## config.mk

```make
export PLATFORM = ihp-sg13g2
export DESIGN_NAME = mc_rq_arbiter_flat
export DESIGN_NICKNAME = d
export VERILOG_FILES = /design/src/rtl/mc_rq_arbiter_if.sv /design/src/rtl/mc_rq_arbiter.sv /design/src/flat_wrapper.sv
export SDC_FILE = /design/constraint.sdc
export NUM_CORES = 1
export LEC_CHECK = 0
export BUFFER_PORTS_ARGS = -buffer_cell sg13g2_buf_2
export CAP_MARGIN = 40
export CORE_AREA = 20 20 318 321
export CTS_BUF_LIST = sg13g2_buf_16
export CTS_CLUSTER_DIAMETER = 50
export DETAILED_ROUTE_END_ITERATION = 8
export DIE_AREA = 0 0 338 341
export SYNTH_ARGS = -nofsm -noshare
export SYNTH_HDL_FRONTEND = slang
export SYNTH_SLANG_ARGS = --single-unit
```

## constraint.sdc

```tcl
create_clock -name clk -period 2.3 [get_ports clk]
set_input_delay 0.345 -clock clk [delete_from_list [all_inputs] [get_ports clk]]
set_output_delay 0.345 -clock clk [all_outputs]
set_load 0.005 [all_outputs]
```

## src/rtl/mc_rq_arbiter_if.sv

```systemverilog
// +----------------------------------------------------------------------+
// | mc_rq_arbiter_if : core-array <-> MC port bundle for mc_rq_arbiter    |
// | Rev 1.0                                                              |
// +----------------------------------------------------------------------+
`default_nettype none

interface mc_rq_arbiter_if #(
  parameter int NUM_CORES    = 4,
  parameter int RTNCTL_WIDTH = 32,
  parameter int ID_W         = 2
);
  // Core request side (flattened, core i occupies slice i)
  logic [NUM_CORES-1:0]                       core_rq_vld;
  logic [3*NUM_CORES-1:0]                     core_rq_cmd;
  logic [4*NUM_CORES-1:0]                     core_rq_scmd;
  logic [2*NUM_CORES-1:0]                     core_rq_size;
  logic [48*NUM_CORES-1:0]                    core_rq_vadr;
  logic [64*NUM_CORES-1:0]                    core_rq_data;
  logic [(RTNCTL_WIDTH-ID_W)*NUM_CORES-1:0]   core_rq_rtnctl;
  logic [NUM_CORES-1:0]                       core_rq_gnt;

  logic                                       mc_rq_vld;
  logic [2:0]                                 mc_rq_cmd;
  logic [3:0]                                 mc_rq_scmd;
  logic [1:0]                                 mc_rq_size;
  logic [47:0]                                mc_rq_vadr;
  logic [63:0]                                mc_rq_data;
  logic [RTNCTL_WIDTH-1:0]                    mc_rq_rtnctl;
  logic                                       mc_rq_stall;

  logic                                       mc_rs_vld;
  logic [2:0]                                 mc_rs_cmd;
  logic [3:0]                                 mc_rs_scmd;
  logic [63:0]                                mc_rs_data;
  logic [RTNCTL_WIDTH-1:0]                    mc_rs_rtnctl;
  logic                                       mc_rs_stall;

  logic [NUM_CORES-1:0]                       core_rs_vld;
  logic [2:0]                                 core_rs_cmd;
  logic [3:0]                                 core_rs_scmd;
  logic [63:0]                                core_rs_data;
  logic [RTNCTL_WIDTH-ID_W-1:0]               core_rs_rtnctl;
  logic [NUM_CORES-1:0]                       core_rs_stall;

  // master: the arbiter's view; slave: the surrounding core array / MC port
  modport master (
    input  core_rq_vld, core_rq_cmd, core_rq_scmd, core_rq_size,
           core_rq_vadr, core_rq_data, core_rq_rtnctl,
    output core_rq_gnt,
    output mc_rq_vld, mc_rq_cmd, mc_rq_scmd, mc_rq_size,
           mc_rq_vadr, mc_rq_data, mc_rq_rtnctl,
    input  mc_rq_stall,
    input  mc_rs_vld, mc_rs_cmd, mc_rs_scmd, mc_rs_data, mc_rs_rtnctl,
    output mc_rs_stall,
    output core_rs_vld, core_rs_cmd, core_rs_scmd, core_rs_data, core_rs_rtnctl,
    input  core_rs_stall
  );

  modport slave (
    output core_rq_vld, core_rq_cmd, core_rq_scmd, core_rq_size,
           core_rq_vadr, core_rq_data, core_rq_rtnctl,
    input  core_rq_gnt,
    input  mc_rq_vld, mc_rq_cmd, mc_rq_scmd, mc_rq_size,
           mc_rq_vadr, mc_rq_data, mc_rq_rtnctl,
    output mc_rq_stall,
    output mc_rs_vld, mc_rs_cmd, mc_rs_scmd, mc_rs_data, mc_rs_rtnctl,
    input  mc_rs_stall,
    input  core_rs_vld, core_rs_cmd, core_rs_scmd, core_rs_data, core_rs_rtnctl,
    output core_rs_stall
  );
endinterface

`default_nettype wire

```

## src/rtl/mc_rq_arbiter.sv

```systemverilog
// +----------------------------------------------------------------------+
// | mc_rq_arbiter : round-robin MC request arbiter with ID-tagged returns |
// | Rev 1.0                                                              |
// +----------------------------------------------------------------------+
`default_nettype none

module mc_rq_arbiter #(
  parameter int NUM_CORES    = 4,
  parameter int RTNCTL_WIDTH = 32,
  parameter int ID_W         = 2
) (
  input  logic            clk,
  input  logic            rst_n,
  mc_rq_arbiter_if.master bus_io
);

  localparam int              TAG_W = RTNCTL_WIDTH - ID_W;
  localparam logic [ID_W:0]   NC    = (ID_W+1)'(NUM_CORES);

  // Request output register
  logic                    rq_vld_q,    rq_vld_d;
  logic [2:0]              rq_cmd_q,    rq_cmd_d;
  logic [3:0]              rq_scmd_q,   rq_scmd_d;
  logic [1:0]              rq_size_q,   rq_size_d;
  logic [47:0]             rq_vadr_q,   rq_vadr_d;
  logic [63:0]             rq_data_q,   rq_data_d;
  logic [RTNCTL_WIDTH-1:0] rq_rtnctl_q, rq_rtnctl_d;
  logic [ID_W-1:0]         ptr_q,       ptr_d;

  // Response stage
  logic [NUM_CORES-1:0]    rs_vld_q,    rs_vld_d;
  logic [2:0]              rs_cmd_q,    rs_cmd_d;
  logic [3:0]              rs_scmd_q,   rs_scmd_d;
  logic [63:0]             rs_data_q,   rs_data_d;
  logic [TAG_W-1:0]        rs_tag_q,    rs_tag_d;
  logic                    rs_stall_q,  rs_stall_d;

  logic                    arb_found;
  logic [ID_W-1:0]         arb_win;
  logic [ID_W:0]           arb_cand;
  logic                    rq_load;
  logic [NUM_CORES-1:0]    rq_gnt;
  logic [ID_W-1:0]         rs_id;

  // Rotating priority search starting at ptr_q; first valid requester wins.
  always_comb begin
    arb_found = 1'b0;
    arb_win   = '0;
    arb_cand  = '0;
    for (int i = 0; i < NUM_CORES; i++) begin
      arb_cand = {1'b0, ptr_q} + (ID_W+1)'(i);
      if (arb_cand >= NC) begin
        arb_cand = arb_cand - NC;
      end
      if (!arb_found && bus_io.core_rq_vld[arb_cand[ID_W-1:0]]) begin
        arb_found = 1'b1;
        arb_win   = arb_cand[ID_W-1:0];
      end
    end
  end

  always_comb begin
    int wi;
    wi          = int'(arb_win);
    rq_load     = !rq_vld_q || !bus_io.mc_rq_stall;
    rq_vld_d    = rq_vld_q;
    rq_cmd_d    = rq_cmd_q;
    rq_scmd_d   = rq_scmd_q;
    rq_size_d   = rq_size_q;
    rq_vadr_d   = rq_vadr_q;
    rq_data_d   = rq_data_q;
    rq_rtnctl_d = rq_rtnctl_q;
    ptr_d       = ptr_q;
    rq_gnt      = '0;
    if (rq_load) begin
      rq_vld_d = arb_found;
      if (arb_found) begin
        rq_gnt[arb_win] = 1'b1;
        rq_cmd_d    = bus_io.core_rq_cmd [wi*3  +: 3];
        rq_scmd_d   = bus_io.core_rq_scmd[wi*4  +: 4];
        rq_size_d   = bus_io.core_rq_size[wi*2  +: 2];
        rq_vadr_d   = bus_io.core_rq_vadr[wi*48 +: 48];
        rq_data_d   = bus_io.core_rq_data[wi*64 +: 64];
        rq_rtnctl_d = {arb_win, bus_io.core_rq_rtnctl[wi*TAG_W +: TAG_W]};
        ptr_d       = ({1'b0, arb_win} == NC - 1'b1) ? '0 : arb_win + 1'b1;
      end
    end
  end

  // Out-of-range IDs (possible when NUM_CORES is not a power of two) are dropped.
  always_comb begin
    rs_id      = bus_io.mc_rs_rtnctl[RTNCTL_WIDTH-1 -: ID_W];
    rs_vld_d   = '0;
    rs_cmd_d   = rs_cmd_q;
    rs_scmd_d  = rs_scmd_q;
    rs_data_d  = rs_data_q;
    rs_tag_d   = rs_tag_q;
    rs_stall_d = |bus_io.core_rs_stall;
    if (bus_io.mc_rs_vld) begin
      if ({1'b0, rs_id} < NC) begin
        rs_vld_d[rs_id] = 1'b1;
      end
      rs_cmd_d  = bus_io.mc_rs_cmd;
      rs_scmd_d = bus_io.mc_rs_scmd;
      rs_data_d = bus_io.mc_rs_data;
      rs_tag_d  = bus_io.mc_rs_rtnctl[TAG_W-1:0];
    end
  end

  always_ff @(posedge clk or negedge rst_n) begin
    if (!rst_n) begin
      rq_vld_q    <= 1'b0;
      rq_cmd_q    <= '0;
      rq_scmd_q   <= '0;
      rq_size_q   <= '0;
      rq_vadr_q   <= '0;
      rq_data_q   <= '0;
      rq_rtnctl_q <= '0;
      ptr_q       <= '0;
      rs_vld_q    <= '0;
      rs_cmd_q    <= '0;
      rs_scmd_q   <= '0;
      rs_data_q   <= '0;
      rs_tag_q    <= '0;
      rs_stall_q  <= 1'b0;
    end else begin
      rq_vld_q    <= rq_vld_d;
      rq_cmd_q    <= rq_cmd_d;
      rq_scmd_q   <= rq_scmd_d;
      rq_size_q   <= rq_size_d;
      rq_vadr_q   <= rq_vadr_d;
      rq_data_q   <= rq_data_d;
      rq_rtnctl_q <= rq_rtnctl_d;
      ptr_q       <= ptr_d;
      rs_vld_q    <= rs_vld_d;
      rs_cmd_q    <= rs_cmd_d;
      rs_scmd_q   <= rs_scmd_d;
      rs_data_q   <= rs_data_d;
      rs_tag_q    <= rs_tag_d;
      rs_stall_q  <= rs_stall_d;
    end
  end

  // Grant is combinational; gate it so every output is 0 while reset is held.
  assign bus_io.core_rq_gnt    = rq_gnt & {NUM_CORES{rst_n}};
  assign bus_io.mc_rq_vld      = rq_vld_q;
  assign bus_io.mc_rq_cmd      = rq_cmd_q;
  assign bus_io.mc_rq_scmd     = rq_scmd_q;
  assign bus_io.mc_rq_size     = rq_size_q;
  assign bus_io.mc_rq_vadr     = rq_vadr_q;
  assign bus_io.mc_rq_data     = rq_data_q;
  assign bus_io.mc_rq_rtnctl   = rq_rtnctl_q;
  assign bus_io.mc_rs_stall    = rs_stall_q;
  assign bus_io.core_rs_vld    = rs_vld_q;
  assign bus_io.core_rs_cmd    = rs_cmd_q;
  assign bus_io.core_rs_scmd   = rs_scmd_q;
  assign bus_io.core_rs_data   = rs_data_q;
  assign bus_io.core_rs_rtnctl = rs_tag_q;

endmodule

`default_nettype wire
```

## src/flat_wrapper.sv

```systemverilog
// flat-port wrapper written by rule: the top's interface ports become plain ports
module mc_rq_arbiter_flat 
#(
  parameter int NUM_CORES    = 4,
  parameter int RTNCTL_WIDTH = 32,
  parameter int ID_W         = 2
)
  (clk, rst_n, bus_io_core_rq_vld, bus_io_core_rq_cmd, bus_io_core_rq_scmd, bus_io_core_rq_size, bus_io_core_rq_vadr, bus_io_core_rq_data, bus_io_core_rq_rtnctl, bus_io_core_rq_gnt, bus_io_mc_rq_vld, bus_io_mc_rq_cmd, bus_io_mc_rq_scmd, bus_io_mc_rq_size, bus_io_mc_rq_vadr, bus_io_mc_rq_data, bus_io_mc_rq_rtnctl, bus_io_mc_rq_stall, bus_io_mc_rs_vld, bus_io_mc_rs_cmd, bus_io_mc_rs_scmd, bus_io_mc_rs_data, bus_io_mc_rs_rtnctl, bus_io_mc_rs_stall, bus_io_core_rs_vld, bus_io_core_rs_cmd, bus_io_core_rs_scmd, bus_io_core_rs_data, bus_io_core_rs_rtnctl, bus_io_core_rs_stall);
  mc_rq_arbiter_if #(.NUM_CORES(NUM_CORES), .RTNCTL_WIDTH(RTNCTL_WIDTH), .ID_W(ID_W)) bus_io_i ();
  input  logic clk;
  input  logic rst_n;
  input wire logic [$bits(bus_io_i.core_rq_vld)-1:0] bus_io_core_rq_vld;
  input wire logic [$bits(bus_io_i.core_rq_cmd)-1:0] bus_io_core_rq_cmd;
  input wire logic [$bits(bus_io_i.core_rq_scmd)-1:0] bus_io_core_rq_scmd;
  input wire logic [$bits(bus_io_i.core_rq_size)-1:0] bus_io_core_rq_size;
  input wire logic [$bits(bus_io_i.core_rq_vadr)-1:0] bus_io_core_rq_vadr;
  input wire logic [$bits(bus_io_i.core_rq_data)-1:0] bus_io_core_rq_data;
  input wire logic [$bits(bus_io_i.core_rq_rtnctl)-1:0] bus_io_core_rq_rtnctl;
  output wire logic [$bits(bus_io_i.core_rq_gnt)-1:0] bus_io_core_rq_gnt;
  output wire logic [$bits(bus_io_i.mc_rq_vld)-1:0] bus_io_mc_rq_vld;
  output wire logic [$bits(bus_io_i.mc_rq_cmd)-1:0] bus_io_mc_rq_cmd;
  output wire logic [$bits(bus_io_i.mc_rq_scmd)-1:0] bus_io_mc_rq_scmd;
  output wire logic [$bits(bus_io_i.mc_rq_size)-1:0] bus_io_mc_rq_size;
  output wire logic [$bits(bus_io_i.mc_rq_vadr)-1:0] bus_io_mc_rq_vadr;
  output wire logic [$bits(bus_io_i.mc_rq_data)-1:0] bus_io_mc_rq_data;
  output wire logic [$bits(bus_io_i.mc_rq_rtnctl)-1:0] bus_io_mc_rq_rtnctl;
  input wire logic [$bits(bus_io_i.mc_rq_stall)-1:0] bus_io_mc_rq_stall;
  input wire logic [$bits(bus_io_i.mc_rs_vld)-1:0] bus_io_mc_rs_vld;
  input wire logic [$bits(bus_io_i.mc_rs_cmd)-1:0] bus_io_mc_rs_cmd;
  input wire logic [$bits(bus_io_i.mc_rs_scmd)-1:0] bus_io_mc_rs_scmd;
  input wire logic [$bits(bus_io_i.mc_rs_data)-1:0] bus_io_mc_rs_data;
  input wire logic [$bits(bus_io_i.mc_rs_rtnctl)-1:0] bus_io_mc_rs_rtnctl;
  output wire logic [$bits(bus_io_i.mc_rs_stall)-1:0] bus_io_mc_rs_stall;
  output wire logic [$bits(bus_io_i.core_rs_vld)-1:0] bus_io_core_rs_vld;
  output wire logic [$bits(bus_io_i.core_rs_cmd)-1:0] bus_io_core_rs_cmd;
  output wire logic [$bits(bus_io_i.core_rs_scmd)-1:0] bus_io_core_rs_scmd;
  output wire logic [$bits(bus_io_i.core_rs_data)-1:0] bus_io_core_rs_data;
  output wire logic [$bits(bus_io_i.core_rs_rtnctl)-1:0] bus_io_core_rs_rtnctl;
  input wire logic [$bits(bus_io_i.core_rs_stall)-1:0] bus_io_core_rs_stall;
  assign bus_io_i.core_rq_vld = bus_io_core_rq_vld;
  assign bus_io_i.core_rq_cmd = bus_io_core_rq_cmd;
  assign bus_io_i.core_rq_scmd = bus_io_core_rq_scmd;
  assign bus_io_i.core_rq_size = bus_io_core_rq_size;
  assign bus_io_i.core_rq_vadr = bus_io_core_rq_vadr;
  assign bus_io_i.core_rq_data = bus_io_core_rq_data;
  assign bus_io_i.core_rq_rtnctl = bus_io_core_rq_rtnctl;
  assign bus_io_core_rq_gnt = bus_io_i.core_rq_gnt;
  assign bus_io_mc_rq_vld = bus_io_i.mc_rq_vld;
  assign bus_io_mc_rq_cmd = bus_io_i.mc_rq_cmd;
  assign bus_io_mc_rq_scmd = bus_io_i.mc_rq_scmd;
  assign bus_io_mc_rq_size = bus_io_i.mc_rq_size;
  assign bus_io_mc_rq_vadr = bus_io_i.mc_rq_vadr;
  assign bus_io_mc_rq_data = bus_io_i.mc_rq_data;
  assign bus_io_mc_rq_rtnctl = bus_io_i.mc_rq_rtnctl;
  assign bus_io_i.mc_rq_stall = bus_io_mc_rq_stall;
  assign bus_io_i.mc_rs_vld = bus_io_mc_rs_vld;
  assign bus_io_i.mc_rs_cmd = bus_io_mc_rs_cmd;
  assign bus_io_i.mc_rs_scmd = bus_io_mc_rs_scmd;
  assign bus_io_i.mc_rs_data = bus_io_mc_rs_data;
  assign bus_io_i.mc_rs_rtnctl = bus_io_mc_rs_rtnctl;
  assign bus_io_mc_rs_stall = bus_io_i.mc_rs_stall;
  assign bus_io_core_rs_vld = bus_io_i.core_rs_vld;
  assign bus_io_core_rs_cmd = bus_io_i.core_rs_cmd;
  assign bus_io_core_rs_scmd = bus_io_i.core_rs_scmd;
  assign bus_io_core_rs_data = bus_io_i.core_rs_data;
  assign bus_io_core_rs_rtnctl = bus_io_i.core_rs_rtnctl;
  assign bus_io_i.core_rs_stall = bus_io_core_rs_stall;
  mc_rq_arbiter #(.NUM_CORES(NUM_CORES), .RTNCTL_WIDTH(RTNCTL_WIDTH), .ID_W(ID_W)) u_core (.clk(clk), .rst_n(rst_n), .bus_io(bus_io_i));
endmodule
```

## ihp-sg13g2_excerpts/config.mk

```make
# From ihp-sg13g2/config.mk (excerpt)
# A value set with ?= is a default, which the design's own settings replace.
export DONT_USE_CELLS += \
sg13g2_lgcp_1 \
sg13g2_sighold \
sg13g2_slgcp_1 \
sg13g2_dfrbp_2
export CORE_MARGIN ?= 17.5
export PLACE_DENSITY ?= 0.65
export MIN_ROUTING_LAYER    ?= Metal2
export MAX_ROUTING_LAYER    ?= Metal5
```

## ihp-sg13g2_excerpts/tech.lef

```lef
# From ihp-sg13g2/lef/sg13g2_tech.lef (excerpt)
LAYER Metal2
  TYPE ROUTING ;
  DIRECTION VERTICAL ;
  PITCH 0.48 ;
  WIDTH 0.20 ;
END Metal2
LAYER Metal3
  TYPE ROUTING ;
  DIRECTION HORIZONTAL ;
  PITCH 0.42 ;
  WIDTH 0.20 ;
END Metal3
LAYER Metal4
  TYPE ROUTING ;
  DIRECTION VERTICAL ;
  PITCH 0.48 ;
  WIDTH 0.20 ;
END Metal4
LAYER Metal5
  TYPE ROUTING ;
  DIRECTION HORIZONTAL ;
  PITCH 0.42 ;
  WIDTH 0.20 ;
END Metal5
# From ihp-sg13g2/lef/sg13g2_stdcell.lef (excerpt)
SITE CoreSite
  CLASS CORE ;
  SIZE 0.48 BY 3.78 ;
END CoreSite
```

## ihp-sg13g2_excerpts/setRC.tcl

```tcl
# From ihp-sg13g2/setRC.tcl (excerpt)
# Resistance in kohm and capacitance in pF, per um of wire. Final timing uses extracted values instead.
set_layer_rc -layer Metal2 -resistance 2.53519E-03 -capacitance 1.69121E-04
set_layer_rc -layer Metal3 -resistance 1.54329E-03 -capacitance 1.82832E-04
set_layer_rc -layer Metal4 -resistance 6.31424E-04 -capacitance 1.66454E-04
set_layer_rc -layer Metal5 -resistance 6.84051E-04 -capacitance 8.57431E-05
set_wire_rc -signal -resistance 2.07259E-03 -capacitance 1.73072E-04
set_wire_rc -clock -resistance 2.48603E-03 -capacitance 1.44812E-04
```

## ihp-sg13g2_excerpts/cells.lib

```liberty
/* An excerpt, not the whole library; the values are those that the flow read. Cells: for some kinds
   of gate, the type with the most instances after synthesis of run 1. It also covers part of the
   worst setup path after synthesis of run 1. Some of that path's arcs have their delay table, with
   only the index points near the path's slews and loads. Where several tables fit an arc's edges,
   the slowest sets its delay; tables that set no delay on this path are left out. Everything else
   is left out. */
/* ihp-sg13g2/lib/sg13g2_stdcell_typ_1p20V_25C.lib */
library (sg13g2_stdcell_typ_1p20V_25C) {
  delay_model : table_lookup;
  capacitive_load_unit (1,pf);
  leakage_power_unit : "1pW";
  time_unit : "1ns";
  voltage_unit : "1V";
  input_threshold_pct_fall : 50;
  input_threshold_pct_rise : 50;
  nom_temperature : 25;
  nom_voltage : 1.2;
  output_threshold_pct_fall : 50;
  output_threshold_pct_rise : 50;
  slew_lower_threshold_pct_fall : 20;
  slew_lower_threshold_pct_rise : 20;
  slew_upper_threshold_pct_fall : 80;
  slew_upper_threshold_pct_rise : 80;
  operating_conditions (sg13g2_stdcell_typ_1p20V_25C) {
    process : 1;
    temperature : 25;
    voltage : 1.2;
  }
  lu_table_template (TIMING_DELAY_7x7ds1) {
    variable_1 : input_net_transition;
    variable_2 : total_output_net_capacitance;
  }
  cell (sg13g2_a21o_1) {
    area : 12.7008;
    pin (X) {
      direction : "output";
      function : "((A1*A2)+B1)";
      max_capacitance : 0.3;
      timing () {
        related_pin : "B1";
        timing_sense : positive_unate;
        timing_type : combinational;
        when : "(A1 * !A2)";
        cell_fall (TIMING_DELAY_7x7ds1) {
          index_1 ("0.0186, 0.0966");
          index_2 ("0.001, 0.0234, 0.039");
          values ( \
            "0.0901402, 0.154753, 0.190701", \
            "0.12255, 0.187535, 0.223801" \
          );
        }
      }
    }
    pin (A1) {
      direction : "input";
      capacitance : 0.00271758;
    }
    pin (A2) {
      direction : "input";
      capacitance : 0.00280734;
    }
    pin (B1) {
      direction : "input";
      capacitance : 0.00263163;
    }
  }
  cell (sg13g2_a21oi_1) {
    area : 9.072;
    cell_leakage_power : 114.477;
    pin (Y) {
      direction : "output";
      function : "!((A1*A2)+B1)";
      max_capacitance : 0.3;
    }
    pin (A1) {
      direction : "input";
      capacitance : 0.00301392;
    }
    pin (A2) {
      direction : "input";
      capacitance : 0.00304949;
    }
    pin (B1) {
      direction : "input";
      capacitance : 0.00287829;
    }
  }
  cell (sg13g2_a221oi_1) {
    area : 14.5152;
    pin (Y) {
      direction : "output";
      function : "!((A1*A2)+(B1*B2)+C1)";
      max_capacitance : 0.3;
      timing () {
        related_pin : "B1";
        timing_sense : negative_unate;
        timing_type : combinational;
        when : "(A1 * !A2 * B2 * !C1)";
        cell_rise (TIMING_DELAY_7x7ds1) {
          index_1 ("0.0186, 0.0966");
          index_2 ("0.001, 0.0234");
          values ( \
            "0.0954356, 0.296232", \
            "0.122105, 0.32595" \
          );
        }
      }
    }
    pin (A1) {
      direction : "input";
      capacitance : 0.00296655;
    }
    pin (A2) {
      direction : "input";
      capacitance : 0.00300247;
    }
    pin (B1) {
      direction : "input";
      capacitance : 0.00292453;
    }
    pin (B2) {
      direction : "input";
      capacitance : 0.00302059;
    }
    pin (C1) {
      direction : "input";
      capacitance : 0.0028559;
    }
  }
  cell (sg13g2_and3_1) {
    area : 12.7008;
    pin (X) {
      direction : "output";
      function : "(A*B*C)";
      max_capacitance : 0.3;
      timing () {
        related_pin : "B";
        timing_sense : positive_unate;
        timing_type : combinational;
        cell_rise (TIMING_DELAY_7x7ds1) {
          index_1 ("0.0186, 0.0966");
          index_2 ("0.001, 0.0234");
          values ( \
            "0.0991048, 0.174572", \
            "0.129781, 0.205969" \
          );
        }
      }
    }
    pin (A) {
      direction : "input";
      capacitance : 0.00253572;
    }
    pin (B) {
      direction : "input";
      capacitance : 0.00251441;
    }
    pin (C) {
      direction : "input";
      capacitance : 0.00252248;
    }
  }
  cell (sg13g2_buf_16) {
    area : 45.36;
    pin (X) {
      direction : "output";
      function : "A";
      max_capacitance : 4.8;
      timing () {
        related_pin : "A";
        timing_sense : positive_unate;
        timing_type : combinational;
        cell_rise (TIMING_DELAY_7x7ds1) {
          index_1 ("0.0186, 0.0966");
          index_2 ("0.001, 0.3744");
          values ( \
            "0.0559696, 0.129942", \
            "0.09361, 0.168776" \
          );
        }
      }
    }
    pin (A) {
      direction : "input";
      capacitance : 0.0170499;
    }
  }
  cell (sg13g2_buf_4) {
    area : 14.5152;
    pin (X) {
      direction : "output";
      function : "A";
      max_capacitance : 1.2;
      timing () {
        related_pin : "A";
        timing_sense : positive_unate;
        timing_type : combinational;
        cell_fall (TIMING_DELAY_7x7ds1) {
          index_1 ("0.0186, 0.0966");
          index_2 ("0.001, 0.0936");
          values ( \
            "0.0624446, 0.126646", \
            "0.0998451, 0.165055" \
          );
        }
      }
    }
    pin (A) {
      direction : "input";
      capacitance : 0.00370215;
    }
  }
  cell (sg13g2_buf_8) {
    area : 23.5872;
    pin (X) {
      direction : "output";
      function : "A";
      max_capacitance : 2.4;
      timing () {
        related_pin : "A";
        timing_sense : positive_unate;
        timing_type : combinational;
        cell_rise (TIMING_DELAY_7x7ds1) {
          index_1 ("0.0966, 0.174, 0.3294");
          index_2 ("0.001, 0.1872");
          values ( \
            "0.0936785, 0.167695", \
            "0.118276, 0.194256", \
            "0.153844, 0.234287" \
          );
        }
      }
    }
    pin (A) {
      direction : "input";
      capacitance : 0.00856578;
    }
  }
  cell (sg13g2_dfrbpq_1) {
    area : 48.9888;
    cell_leakage_power : 510.516;
    pin (Q) {
      direction : "output";
      function : "IQ";
      max_capacitance : 0.3;
    }
    pin (CLK) {
      direction : "input";
      capacitance : 0.00276968;
    }
    pin (D) {
      direction : "input";
      capacitance : 0.00141962;
    }
    pin (RESET_B) {
      direction : "input";
      capacitance : 0.00508666;
    }
    ff (IQ,IQN) {
      clear : "RESET_B'";
      clocked_on : "CLK";
      next_state : "D";
    }
  }
  cell (sg13g2_mux2_1) {
    area : 18.144;
    cell_leakage_power : 246.339;
    pin (X) {
      direction : "output";
      function : "(!S*A0)+(S*A1)";
      max_capacitance : 0.3;
    }
    pin (A0) {
      direction : "input";
      capacitance : 0.00278055;
    }
    pin (A1) {
      direction : "input";
      capacitance : 0.00288461;
    }
    pin (S) {
      direction : "input";
      capacitance : 0.00505031;
    }
  }
  cell (sg13g2_nand2_1) {
    area : 7.2576;
    cell_leakage_power : 81.2456;
    pin (Y) {
      direction : "output";
      function : "!(A*B)";
      max_capacitance : 0.3;
    }
    pin (A) {
      direction : "input";
      capacitance : 0.00288593;
    }
    pin (B) {
      direction : "input";
      capacitance : 0.00297812;
    }
  }
  cell (sg13g2_nor2_1) {
    area : 7.2576;
    cell_leakage_power : 82.9235;
    pin (Y) {
      direction : "output";
      function : "!(A+B)";
      max_capacitance : 0.3;
    }
    pin (A) {
      direction : "input";
      capacitance : 0.00304068;
    }
    pin (B) {
      direction : "input";
      capacitance : 0.00291906;
    }
  }
}
```

Cells and area after synthesis of run 1, for the excerpt's cell types
{"cell": "nor2_1", "n": 410, "area_um2": 2975.6}
{"cell": "dfrbpq_1", "n": 262, "area_um2": 12835.1}
{"cell": "mux2_1", "n": 253, "area_um2": 4590.4}
{"cell": "a21oi_1", "n": 231, "area_um2": 2095.6}
{"cell": "nand2_1", "n": 159, "area_um2": 1154.0}
{"cell": "a21o_1", "n": 154, "area_um2": 1955.9}
{"cell": "a221oi_1", "n": 115, "area_um2": 1669.2}
{"cell": "buf_8", "n": 51, "area_um2": 1202.9}
{"cell": "buf_4", "n": 32, "area_um2": 464.5}
{"cell": "buf_16", "n": 15, "area_um2": 680.4}
{"cell": "and3_1", "n": 3, "area_um2": 38.1}
{"cell": "types not in the excerpt (18)", "n": 166, "area_um2": 1478.7}
{"cell": "total", "n": 1851, "area_um2": 31140.5}

Cell delays on the worst setup path before layout of run 1
Ideal clock, no wire load.
{"block": "synth_launch", "path_type": "in2out", "input_arrival_ns": 0.3450}
{"cell": "buf_4", "arc": "A->X", "edge_in_out": "fall->fall", "input_slew_ns": 0.0000, "fanout": 10, "load_cap_pF": 0.0251, "cell_delay_ns": 0.0702}
{"cell": "a21o_1", "arc": "B1->X", "edge_in_out": "fall->fall", "input_slew_ns": 0.0334, "fanout": 1, "load_cap_pF": 0.0029, "cell_delay_ns": 0.1018}
{"cell": "a221oi_1", "arc": "B1->Y", "edge_in_out": "fall->rise", "input_slew_ns": 0.0275, "fanout": 1, "load_cap_pF": 0.0087, "cell_delay_ns": 0.1677}
{"cell": "buf_8", "arc": "A->X", "edge_in_out": "rise->rise", "input_slew_ns": 0.1774, "fanout": 6, "load_cap_pF": 0.0609, "cell_delay_ns": 0.1435}
{"cell": "buf_16", "arc": "A->X", "edge_in_out": "rise->rise", "input_slew_ns": 0.0495, "fanout": 10, "load_cap_pF": 0.1162, "cell_delay_ns": 0.0938}
{"cell": "buf_16", "arc": "A->X", "edge_in_out": "rise->rise", "input_slew_ns": 0.0436, "fanout": 10, "load_cap_pF": 0.0300, "cell_delay_ns": 0.0738}
{"cell": "and3_1", "arc": "B->X", "edge_in_out": "rise->rise", "input_slew_ns": 0.0226, "fanout": 1, "load_cap_pF": 0.0050, "cell_delay_ns": 0.1142}
{"block": "synth_capture", "arrival_ns": 1.1100, "required_ns": 1.9550, "setup_slack_ns": 0.8450}

==> results of run 1 <==
[kinds of logic (layout without fill, tap and decap cells)]
logic type                Yosys count  count (layout)
and+or+nand+nor                   642             642
AOI/OAI and AO/OA                 509             509
DFF                               262             262
muxes                             253             253
buffers and inverters             184            1402
xor gates and xnor gates            1               1
[power groups by stage]
stage	logic, mW	clock network (mW)	registers, mW
final	4.16	5.82	7.42
after global routing	4.49	6.01	7.47
after CTS	4.14	5.81	7.41
after detailed placement	4.13	0	7.44
after global placement	4.08	0	7.42
after floorplan	2.46	0	7.38
[cells in the mapped netlist, types with 2 or more instances]
cell      instances  share of area (%)
nor2_1          410                9.6
nor3_1            4               0.12
a221oi_1        115                5.4
dfrbpq_1        262                 41
a21oi_1         231                6.7
a21o_1          154                6.3
or2_1             2              0.058
buf_1            33               0.77
inv_1             6               0.10
nor2_2           10               0.35
nand2b_1         43                1.3
and3_1            3               0.12
nor2b_1           5               0.15
buf_8            51                3.9
o21ai_1           7               0.20
mux2_1          253                 15
buf_2            46                1.3
nand2_1         159                3.7
nand3_1           2              0.058
buf_16           15                2.2
buf_4            32                1.5
[worst max-delay path, cell delays in order, from the launching register on]
cell      delay [ns]
dfrbpq_1        0.23
buf_1           0.18
xnor2_1         0.10
a221oi_1        0.19
buf_4           0.21
buf_1           0.15
and3_1          0.15
buf_2           0.11
[per-stage QoR]
stage	instance area [µm²]	worst slack, ns	std cells	hold slack (ns)
floorplan	31140	0.8450	1851	0.2698
global placement	39630	0.4927	2978	0.2736
detailed placement	39630	0.4701	2978	0.2752
CTS	42690	0.2823	3069	0.1440
global route	42690	0.1926	3069	0.1369
finish	42690	0.3554	3069	0.2029
[routing by layer]
metal / up-vias / routed length [µm] / track usage, %
Metal1: 9109 / - / -
Metal2: 9027 / 63130 / 32.13
Metal3: 655 / 53910 / 20.91
Metal4: 25 / 5196 / 0.4948
Metal5: - / 512 / 0.1046
[worst paths after layout]
check,startpoint,end,cells after the start
max,u_core.ptr_q[0],bus_io_core_rq_gnt[2],7
min,bus_io_mc_rs_rtnctl[31],u_core.bus_io.core_rs_vld[1],2
max reg2reg,u_core.ptr_q[1],u_core.bus_io.mc_rq_data[52],8
min reg2reg,u_core.bus_io.mc_rq_rtnctl[31],u_core.bus_io.mc_rq_rtnctl[31],2
max in group asynchronous,rst_n,u_core.bus_io.core_rs_data[37],5
min in group asynchronous,rst_n,u_core.bus_io.core_rs_data[2],2
[area by class of cell]
cell class / count / area [µm²]
inverter: 7 / 39.92
clock buffer: 62 / 2812
timing repair buffer: 1304 / 11500
fill: 5191 / 45050
clock inverter: 29 / 244.9
multi-input combinational: 1405 / 15260
sequential: 262 / 12840
[sequential cells by signal, indices dropped and copies added (netlist names), 3 cells and up]
signal / count
u_core.bus_io.mc_rq_vadr: 48
u_core.bus_io.core_rs_cmd: 3
u_core.bus_io.mc_rq_data: 64
u_core.bus_io.mc_rq_cmd: 3
u_core.bus_io.core_rs_data: 64
u_core.bus_io.core_rs_rtnctl: 30
u_core.bus_io.core_rs_vld: 4
u_core.bus_io.mc_rq_rtnctl: 32
u_core.bus_io.mc_rq_scmd: 4
u_core.bus_io.core_rs_scmd: 4
==> results.md, run 1 <==
### Clocking
- CTS Root Buffer Type: buf_16
- total CTS buffers: 56
- TritonCTS clock tree: done
- clock-pin slew on the worst setup and hold paths: 0.02 ns
- number of buffers added to fix hold violations after cts: 0
- # resized after CTS: 0
- number of buffers added for setup after CTS: 0
- buffers from clock root to sink, at most: 3
- H-tree depth reported by CTS: 3
- sinks on the clock net: 262
- Skew-Pair Late Insertion Delay: 0.29 ns

### Global routing
- global-route wire length before repair: 165100 µm
- pin count of the biggest net entering global routing: 9
- vias in the first global route: 19.05k
- final global-route overflow total: 0
- Global Route Usage Sum: 13.15%
- initial antenna violation count: 1

### Yosys
- flip-flop and latch count after synthesis: 262
- fraction of the mapped netlist area in compound gates: 18.67%
- number of warnings reported in the yosys synthesis log: 1
- mapped cell area: 31140 µm²
- syn_area_per_cell: 16.82 µm²
- mux contribution to synthesized area: 14.74%
- largest family of logic cells by synthesized area: compound AO/OA/AOI/OAI gates
- area fraction in and, or, nand and nor cells after synthesis: 15.55%
- portion of the post-synthesis area used by sequential elements: 41.22%
- number of instances in the synthesized netlist: 1851
- predominant post-synthesis flop cell: dfrbpq_1
- Post-Syn Nets: 2570
- Netlist cell types: 29
- XOR/XNOR share of the synthesized area: 0.04661%

### Placed design
- routability-driven placement congestion ratio: 0.6382
- half-perimeter wire length of the detailed placement result: 106600 µm
- number of input and output port buffers inserted: 982

### Detailed routing
- Vias/cell: 6.131
- routed wire length: 122700 µm
- # DRC: 0
- Routed wire per std cell: 40.00 µm
- iteration count of the initial detailed-routing pass: 5
- detailed router's first-iteration violation count: 1376
- number of routed nets with antenna violations: 0
- number of vias after detailed routing: 18.82k

### Critical path
- Worst EP required: 1.96 ns
- endpoint kind of the worst setup timing path: output port
- R2R Setup Slk: 0.49 ns
- Data arrival, critical path: 1.60 ns
- Max Fanout on Critical Path: 8
- worst setup path class: flip-flop to output port
- Setup crit start kind: flip-flop

### Pwr
- Sequential Power Share: 42.7%
- combinational share of power: 23.9%
- switching power share of the total: 24.65%
- Max rail drop VDD: 0.009824 V
- NetSw: 4.287 mW
- power per unit of standard cell area: 407.4 nW/µm²
- clock share of power: 33.4%
- static leakage power: 3123 nW
- Design Power: 17.39 mW
- Internal Power: 13.10 mW

### Cells and area
- core utilization of the finished layout: 48.65%
- most common library cell in the layout ignoring fill and taps: buf_2
- Antenna Cells: 0
- commonest non-fill, non-tap cells in the layout: 1005 x buf_2, 410 x nor2_1, 280 x buf_1
- share of layout cells above drive strength 1: 36.56%
- net total in the final layout: 3755
- Syn-to-layout area delta: 37.09%

### Floorplan
- count of boundary I/O pins: 983
- Initial Utilization: 35.49%
- total die area: 115300 µm²
- number of standard-cell rows in the floorplan: 78
- inserted tap cell count: 0
- width of the die: 338 µm
- vertical extent of the die: 341 µm
- Core Area: 87740 µm²

### Timing
- setup tns final: 0 ns
- worst slew pin tran: 0.4195 ns
- shortest clock period the worst path allows after layout: 1.945 ns
- Worst Clk Skew: 0.008805 ns
- remaining max-slew budget at the tightest pin: 83.27%
- final number of max-transition violations: 0
- final count of negative-setup-slack endpoints: 0
- RSZ-0062 raised after global routing: false
- max-fanout violation count: 0
- Max Freq: 514.2 MHz
- final worst path period share: 84.55%
- final hold violation count: 0

### Outcome
- run status: complete, no violations

### Min path
- worst hold path class: input port to flip-flop

### Job
- max capacitance violation total: 0

Note: power is estimated with default switching activity, not from simulation.
==> inputs of run 2 (changes only) <==
--- a/config.mk
+++ b/config.mk
@@ -12,6 +12,7 @@
 export CTS_CLUSTER_DIAMETER = 50
 export DETAILED_ROUTE_END_ITERATION = 8
 export DIE_AREA = 0 0 338 341
+export PLACE_DENSITY = 0.66
 export SYNTH_ARGS = -nofsm -noshare
 export SYNTH_HDL_FRONTEND = slang
 export SYNTH_SLANG_ARGS = --single-unit
==> constraint.sdc (replaced) <==
create_clock -name clk -period 1.65 [get_ports clk]
set_input_delay 0.2475 -clock clk [delete_from_list [all_inputs] [get_ports clk]]
set_output_delay 0.2475 -clock clk [all_outputs]
set_load 0.005 [all_outputs]
==> results.md, run 2 (same netlist as run 1, synthesis figures left out) <==
### Cells and area
- Syn-to-layout area delta: 41.70%
- core utilization of the finished layout: 50.29%, +1.6 points
- Antenna Cells: 0, unchanged
- commonest non-fill, non-tap cells in the layout: 1052 x buf_2, 409 x nor2_1, 260 x dfrbpq_1
- net total in the final layout: 3807, +1.4%
- area taken by flip-flops and latches: 12840 µm², about the same
- fill cell count: 5060, -2.5%
- share of layout cells above drive strength 1: 39.26%, +2.7 points
- most common library cell in the layout ignoring fill and taps: buf_2
- multi-input combinational cell area: 15270 µm², about the same

### Detailed routing
- routed wire length: 121600 µm, -0.94%
- number of routed nets with antenna violations: 0, unchanged
- Vias/cell: 6.079, -0.85%
- # DRC: 0, unchanged
- Routed wire per std cell: 38.87 µm, -2.8%
- iteration count of the initial detailed-routing pass: 5, unchanged
- detailed router's first-iteration violation count: 1312, -4.7%
- number of vias after detailed routing: 19.02k, +1.1%

### Clocking
- buffers from clock root to sink, at most: 3, unchanged
- sinks on the clock net: 262, unchanged
- Skew-Pair Late Insertion Delay: 0.29 ns, about the same
- total CTS buffers: 59, +5.4%
- TritonCTS clock tree: done
- clock-pin slew on the worst setup and hold paths: 0.02 ns, about the same
- CTS Root Buffer Type: buf_16
- H-tree depth reported by CTS: 3, unchanged
- number of buffers added to fix hold violations after cts: 0, unchanged

### Critical path
- delay of the slowest cell on the worst path: 0.22 ns, about the same
- Worst path slowest cell: dfrbpq_2
- worst r2r src: u_core.ptr_q[1]
- Setup crit start kind: flip-flop
- Data arrival, critical path: 1.30 ns, -0.30 ns
- worst setup path class: flip-flop to output port
- Worst EP required: 1.40 ns, -0.56 ns
- capture point of the worst reg-to-reg path: u_core.bus_io.mc_rq_rtnctl[16]
- R2R Setup Slk: 0.12 ns, -0.37 ns
- Max Fanout on Critical Path: 6, -2
- number of cells traversed by the worst register-to-register path: 10, +2
- CP Launch Point: u_core.ptr_q[1]
- endpoint kind of the worst setup timing path: output port
- cell mode on critical path: buf_2
- series of cell instances along the critical path: nand2b_1 -> a21o_2 -> buf_8 -> buf_2 -> nand3_1 -> nor2_2 -> buf_2

### Global routing
- vias in the first global route: 19.46k, +2.1%
- pin count of the biggest net entering global routing: 9, unchanged
- initial antenna violation count: 1, unchanged
- global-route wire length before repair: 165300 µm, +0.16%
- final global-route overflow total: 0, unchanged
- Global Route Usage Sum: 13.04%, -0.11 points

### Timing
- worst slew pin tran: 0.3183 ns, -0.1012 ns
- final count of negative-setup-slack endpoints: 0, unchanged
- final number of max-transition violations: 0, unchanged
- Worst Clk Skew: 0.006710 ns, -0.002095 ns
- final hold violation count: 0, unchanged
- remaining max-slew budget at the tightest pin: 87.30%, +4.0 points
- max-fanout violation count: 0, unchanged
- Max Freq: 647.8 MHz
- final worst path period share: 93.56%
- shortest clock period the worst path allows after layout: 1.544 ns
- hold slack final: 0.09688 ns, -0.1060 ns

### Placed design
- routability-driven placement congestion ratio: 0.6463, +1.3%
- number of input and output port buffers inserted: 982, unchanged
- half-perimeter wire length of the detailed placement result: 104500 µm, -2.0%

### Floorplan
- inserted tap cell count: 0, unchanged
- Initial Utilization: 35.49%, unchanged
- total die area: 115300 µm², unchanged
- width of the die: 338 µm, unchanged
- vertical extent of the die: 341 µm, unchanged
- number of standard-cell rows in the floorplan: 78, unchanged
- count of boundary I/O pins: 983, unchanged
- Core Area: 87740 µm², unchanged

### Min path
- worst hold stages: 2, unchanged
- worst hold path class: input port to flip-flop
- startpoint of the lowest-slack hold path: bus_io_mc_rs_rtnctl[31]
- Hold Path End: u_core.bus_io.core_rs_vld[1]

### Outcome
- run status: complete, no violations

### Pwr
- power per unit of standard cell area: 576.3 nW/µm², +41%
- Max rail drop VDD: 0.01573 V, +60%
- static leakage power: 3080 nW, -1.4%

### Job
- max capacitance violation total: 0, unchanged

-- run 2: changes by cell type in the layout (fill, tap and decap cells not counted), sizes merged --
cell,change
buf,+57
inv,+2
-- run 2: per-stage QoR --
step                      total power, mW  instance area (µm²)  cells  setup TNS [ns]  worst slack (ns)
after floorplan                     13.71                31140   1851               0            0.3900
after global placement              16.24                40570   3020               0           0.08413
after detailed placement            16.35                40600   3024          -1.073          -0.08902
after CTS                           25.38                44090   3127               0           0.02375
after global routing                26.26                44130   3128        -0.02085          -0.01288
final                               25.43                44130   3128               0            0.1062
-- run 2: cell type report --
cell class / count / area share (%)
Clock inverter: 31 / 0.6414
Multi-Input combinational cell: 1405 / 34.61
Sequential cell: 262 / 29.10
Clock buffer: 70 / 7.196
Inverter: 7 / 0.09868
Timing Repair Buffer: 1353 / 28.36
-- run 2: where the power goes --
part	internal [mW]	switching (mW)
sequential	9.89	0.476
combinational	3.04	2.99
clock	6.29	2.73
total	19.2	6.20
-- run 2: worst max path at each step --
stage	endpoint	depth (start not counted)
finish	bus_io_core_rq_gnt[3]	7
detailed placement	u_core.bus_io.mc_rq_vadr[11]	11
global placement	u_core.bus_io.mc_rq_rtnctl[6]	9
CTS	bus_io_core_rq_gnt[2]	6
floorplan	bus_io_core_rq_gnt[2]	7
global route	bus_io_core_rq_gnt[3]	7
-- run 2: critical path: cells and delay by family (launching register included) --
kind	cells	cell delay [ns]
AO/OA/AOI/OAI	1	0.17
buffers and inverters	3	0.33
AND/OR/NAND/NOR	3	0.29
flip-flops	1	0.22
-- run 2: repair_timing --
item                                    CTS  global route
pin swaps                                 1             2
setup buffers                             2             1
resized for setup                         5             8
endpoints found under the setup margin    3            42
-- run 2: per-layer routing --
metal / wire length, µm / part of all wire [%] / track usage, %
Metal2: 61400 / 50 / 31.48
Metal3: 54070 / 44 / 20.88
Metal4: 6008 / 4.9 / 0.8187
Metal5: 119 / 0.098 / 0
==> inputs of run 3 (changes only) <==
--- a/config.mk
+++ b/config.mk
@@ -7,11 +7,11 @@
 export LEC_CHECK = 0
 export BUFFER_PORTS_ARGS = -buffer_cell sg13g2_buf_2
 export CAP_MARGIN = 40
-export CORE_AREA = 20 20 318 321
+export CORE_AREA = 18 18 316 319
 export CTS_BUF_LIST = sg13g2_buf_16
 export CTS_CLUSTER_DIAMETER = 50
 export DETAILED_ROUTE_END_ITERATION = 8
-export DIE_AREA = 0 0 338 341
+export DIE_AREA = 0 0 334 337
 export PLACE_DENSITY = 0.66
 export SYNTH_ARGS = -nofsm -noshare
 export SYNTH_HDL_FRONTEND = slang
==> results.md, run 3 (same netlist as run 1, synthesis figures left out) <==
### Clocking
- total CTS buffers: 59, unchanged
- Skew-Pair Late Insertion Delay: 0.29 ns, about the same
- CTS Root Buffer Type: buf_16
- number of buffers added to fix hold violations after cts: 0, unchanged
- H-tree depth reported by CTS: 3, unchanged
- clock-pin slew on the worst setup and hold paths: 0.03 ns, about the same
- buffers from clock root to sink, at most: 3, unchanged
- TritonCTS clock tree: done
- sinks on the clock net: 262, unchanged

### Timing
- max-fanout violation count: 0, unchanged
- Max Freq: 637.7 MHz, -1.5%
- Worst Clk Skew: 0.01490 ns, +0.008186 ns
- worst slew pin tran: 0.3807 ns, +0.06241 ns
- remaining max-slew budget at the tightest pin: 84.82%, -2.5 points
- final hold violation count: 0, unchanged
- final count of negative-setup-slack endpoints: 0, unchanged
- setup tns final: 0 ns, unchanged
- final worst path period share: 95.03%, +1.5 points
- RSZ-0062 raised after global routing: true
- final number of max-transition violations: 0, unchanged
- shortest clock period the worst path allows after layout: 1.568 ns, +0.02425 ns

### Min path
- worst hold path class: input port to flip-flop

### Floorplan
- vertical extent of the die: 337 µm, -1.2%
- count of boundary I/O pins: 983, unchanged
- inserted tap cell count: 0, unchanged
- Initial Utilization: 35.04%, -0.45 points
- number of standard-cell rows in the floorplan: 79, +1.3%
- Core Area: 88870 µm², +1.3%
- width of the die: 334 µm, -1.2%
- total die area: 112600 µm², -2.3%

### Global routing
- global-route wire length before repair: 165300 µm, about the same
- initial antenna violation count: 1, unchanged
- pin count of the biggest net entering global routing: 9, unchanged
- vias in the first global route: 19.40k, -0.31%
- final global-route overflow total: 0, unchanged
- Global Route Usage Sum: 13.33%, +0.29 points

### Placed design
- number of input and output port buffers inserted: 982, unchanged
- half-perimeter wire length of the detailed placement result: 103400 µm, -1.0%
- routability-driven placement congestion ratio: 0.6566, +1.6%
- Inst Count DP: 3010, -0.46%

### Cells and area
- most common library cell in the layout ignoring fill and taps: buf_2
- Syn-to-layout area delta: 41.87%
- share of layout cells above drive strength 1: 39.62%, +0.36 points
- net total in the final layout: 3798, -0.24%
- fill cell count: 5149, +1.8%
- post-route non-filler standard cell count: 3121, -0.22%
- commonest non-fill, non-tap cells in the layout: 1054 x buf_2, 409 x nor2_1, 260 x dfrbpq_1
- core utilization of the finished layout: 49.71%, -0.58 points

### Critical path
- cell mode on critical path: buf_8
- series of cell instances along the critical path: buf_8 -> xnor2_1 -> a221oi_1 -> buf_8 -> buf_8 -> buf_8 -> buf_8 -> buf_2 -> buf_4 -> a221oi_1 -> nor2_1 -> a21o_1
- Data arrival, critical path: 1.73 ns, +0.43 ns
- Worst path slowest cell: a221oi_1
- Max Fanout on Critical Path: 8, +2
- crit path buf inv count: 7, +4
- endpoint kind of the worst setup timing path: flip-flop
- cell class contributing the biggest share of worst-path delay: buffers and inverters
- Setup crit start kind: flip-flop
- worst setup path class: flip-flop to flip-flop
- Worst EP required: 1.81 ns, +0.41 ns
- delay of the slowest cell on the worst path: 0.20 ns, -0.02 ns

### Detailed routing
- routed length on Metal4: 5487 µm, -8.7%
- length of routed wiring on Metal2: 61490 µm, +0.14%
- number of vias after detailed routing: 19.12k, +0.55%
- Routed wire per std cell: 38.74 µm, -0.34%
- # DRC: 0, unchanged
- routed wire length on Metal3: 53890 µm, -0.33%
- top routing layer used: Metal5
- iteration count of the initial detailed-routing pass: 5, unchanged
- number of routed nets with antenna violations: 0, unchanged
- routed wire length: 120900 µm, -0.56%
- Vias/cell: 6.126, +0.77%
- detailed router's first-iteration violation count: 1370, +4.4%

### Pwr
- power per unit of standard cell area: 575.5 nW/µm², -0.14%
- static leakage power: 3146 nW, +2.2%
- Max rail drop VDD: 0.01069 V, -32%

### Outcome
- run status: complete, no violations

### Job
- max capacitance violation total: 0, unchanged

-- run 3: changes by cell type in the layout (fill, tap and decap cells not counted), sizes merged --
| cell | before | now |
|---|---|---|
| buf | 1423 | 1413 |
| inv | 38 | 40 |
| antennanp | 0 | 1 |
-- run 3: metrics by stage --
| stage | instance area [µm²] | power [mW] | hold slack (ns) | setup WS [ns] |
|---|---|---|---|---|
| after floorplan | 31140 | 13.71 | 0.2698 | 0.3900 |
| after CTS | 44020 | 25.33 | 0.03103 | 0.01657 |
| final | 44180 | 25.43 | 0.09814 | 0.08196 |
| after global routing | 44180 | 26.27 | 0.02953 | -0.004770 |
| after detailed placement | 40520 | 16.40 | 0.3086 | -0.07227 |
| after global placement | 40480 | 16.26 | 0.3001 | 0.1021 |
-- run 3: worst paths after layout --
| check | startpoint | endpoint | slack [ns] | cells past startpoint |
|---|---|---|---|---|
| max in group asynchronous | rst_n | u_core.bus_io.core_rs_data[11] | 0.71 | 4 |
| min in group asynchronous | rst_n | u_core.bus_io.mc_rq_vadr[18] | 0.42 | 2 |
| setup / recovery | u_core.ptr_q[1] | u_core.bus_io.mc_rq_data[34] | 0.08 | 12 |
| hold reg to reg | u_core.bus_io.core_rs_scmd[0] | u_core.bus_io.core_rs_scmd[0] | 0.31 | 1 |
| hold / removal | bus_io_mc_rs_rtnctl[30] | u_core.bus_io.core_rs_vld[0] | 0.1 | 2 |
| setup reg to reg | u_core.ptr_q[1] | u_core.bus_io.mc_rq_data[34] | 0.08 | 12 |
-- run 3: timing repair --
item	4_1_cts	5_1_grt
gates cloned	0	0
setup buffers	4	4
endpoints found under the setup margin	5	30
gates resized for setup	13	13
pin swaps	2	4
-- run 3: where the power goes --
part | switching [mW] | internal [mW]
sequential | 0.461 | 9.89
combinational | 3.04 | 3.13
clock | 2.70 | 6.20
-- run 3: layout make-up --
type	count	area (µm²)	area share, %
multi-input cells	1405	15270	34.56
flip-flops and latches	262	12840	29.06
repair buffers	1344	12610	28.54
clock buffers	69	3130	7.084
clock inverters	33	288.5	0.6530
inverters	7	39.92	0.09035
diodes	1	5.443	0.01232
-- run 3: metal layers --
metal   GRT usage [%]  up-vias
Metal1              -     9214
Metal5              0        -
Metal2          32.69     9209
Metal3          21.25      690
Metal4         0.6506        6
-- run 3: worst register-to-register path: stages, from the launching register on --
cell,delay [ns]
dfrbpq_2,0.19
buf_8,0.09
xnor2_1,0.09
a221oi_1,0.20
buf_8,0.15
buf_8,0.08
buf_8,0.09
buf_8,0.08
buf_2,0.12
buf_4,0.12
a221oi_1,0.07
nor2_1,0.08
a21o_1,0.09
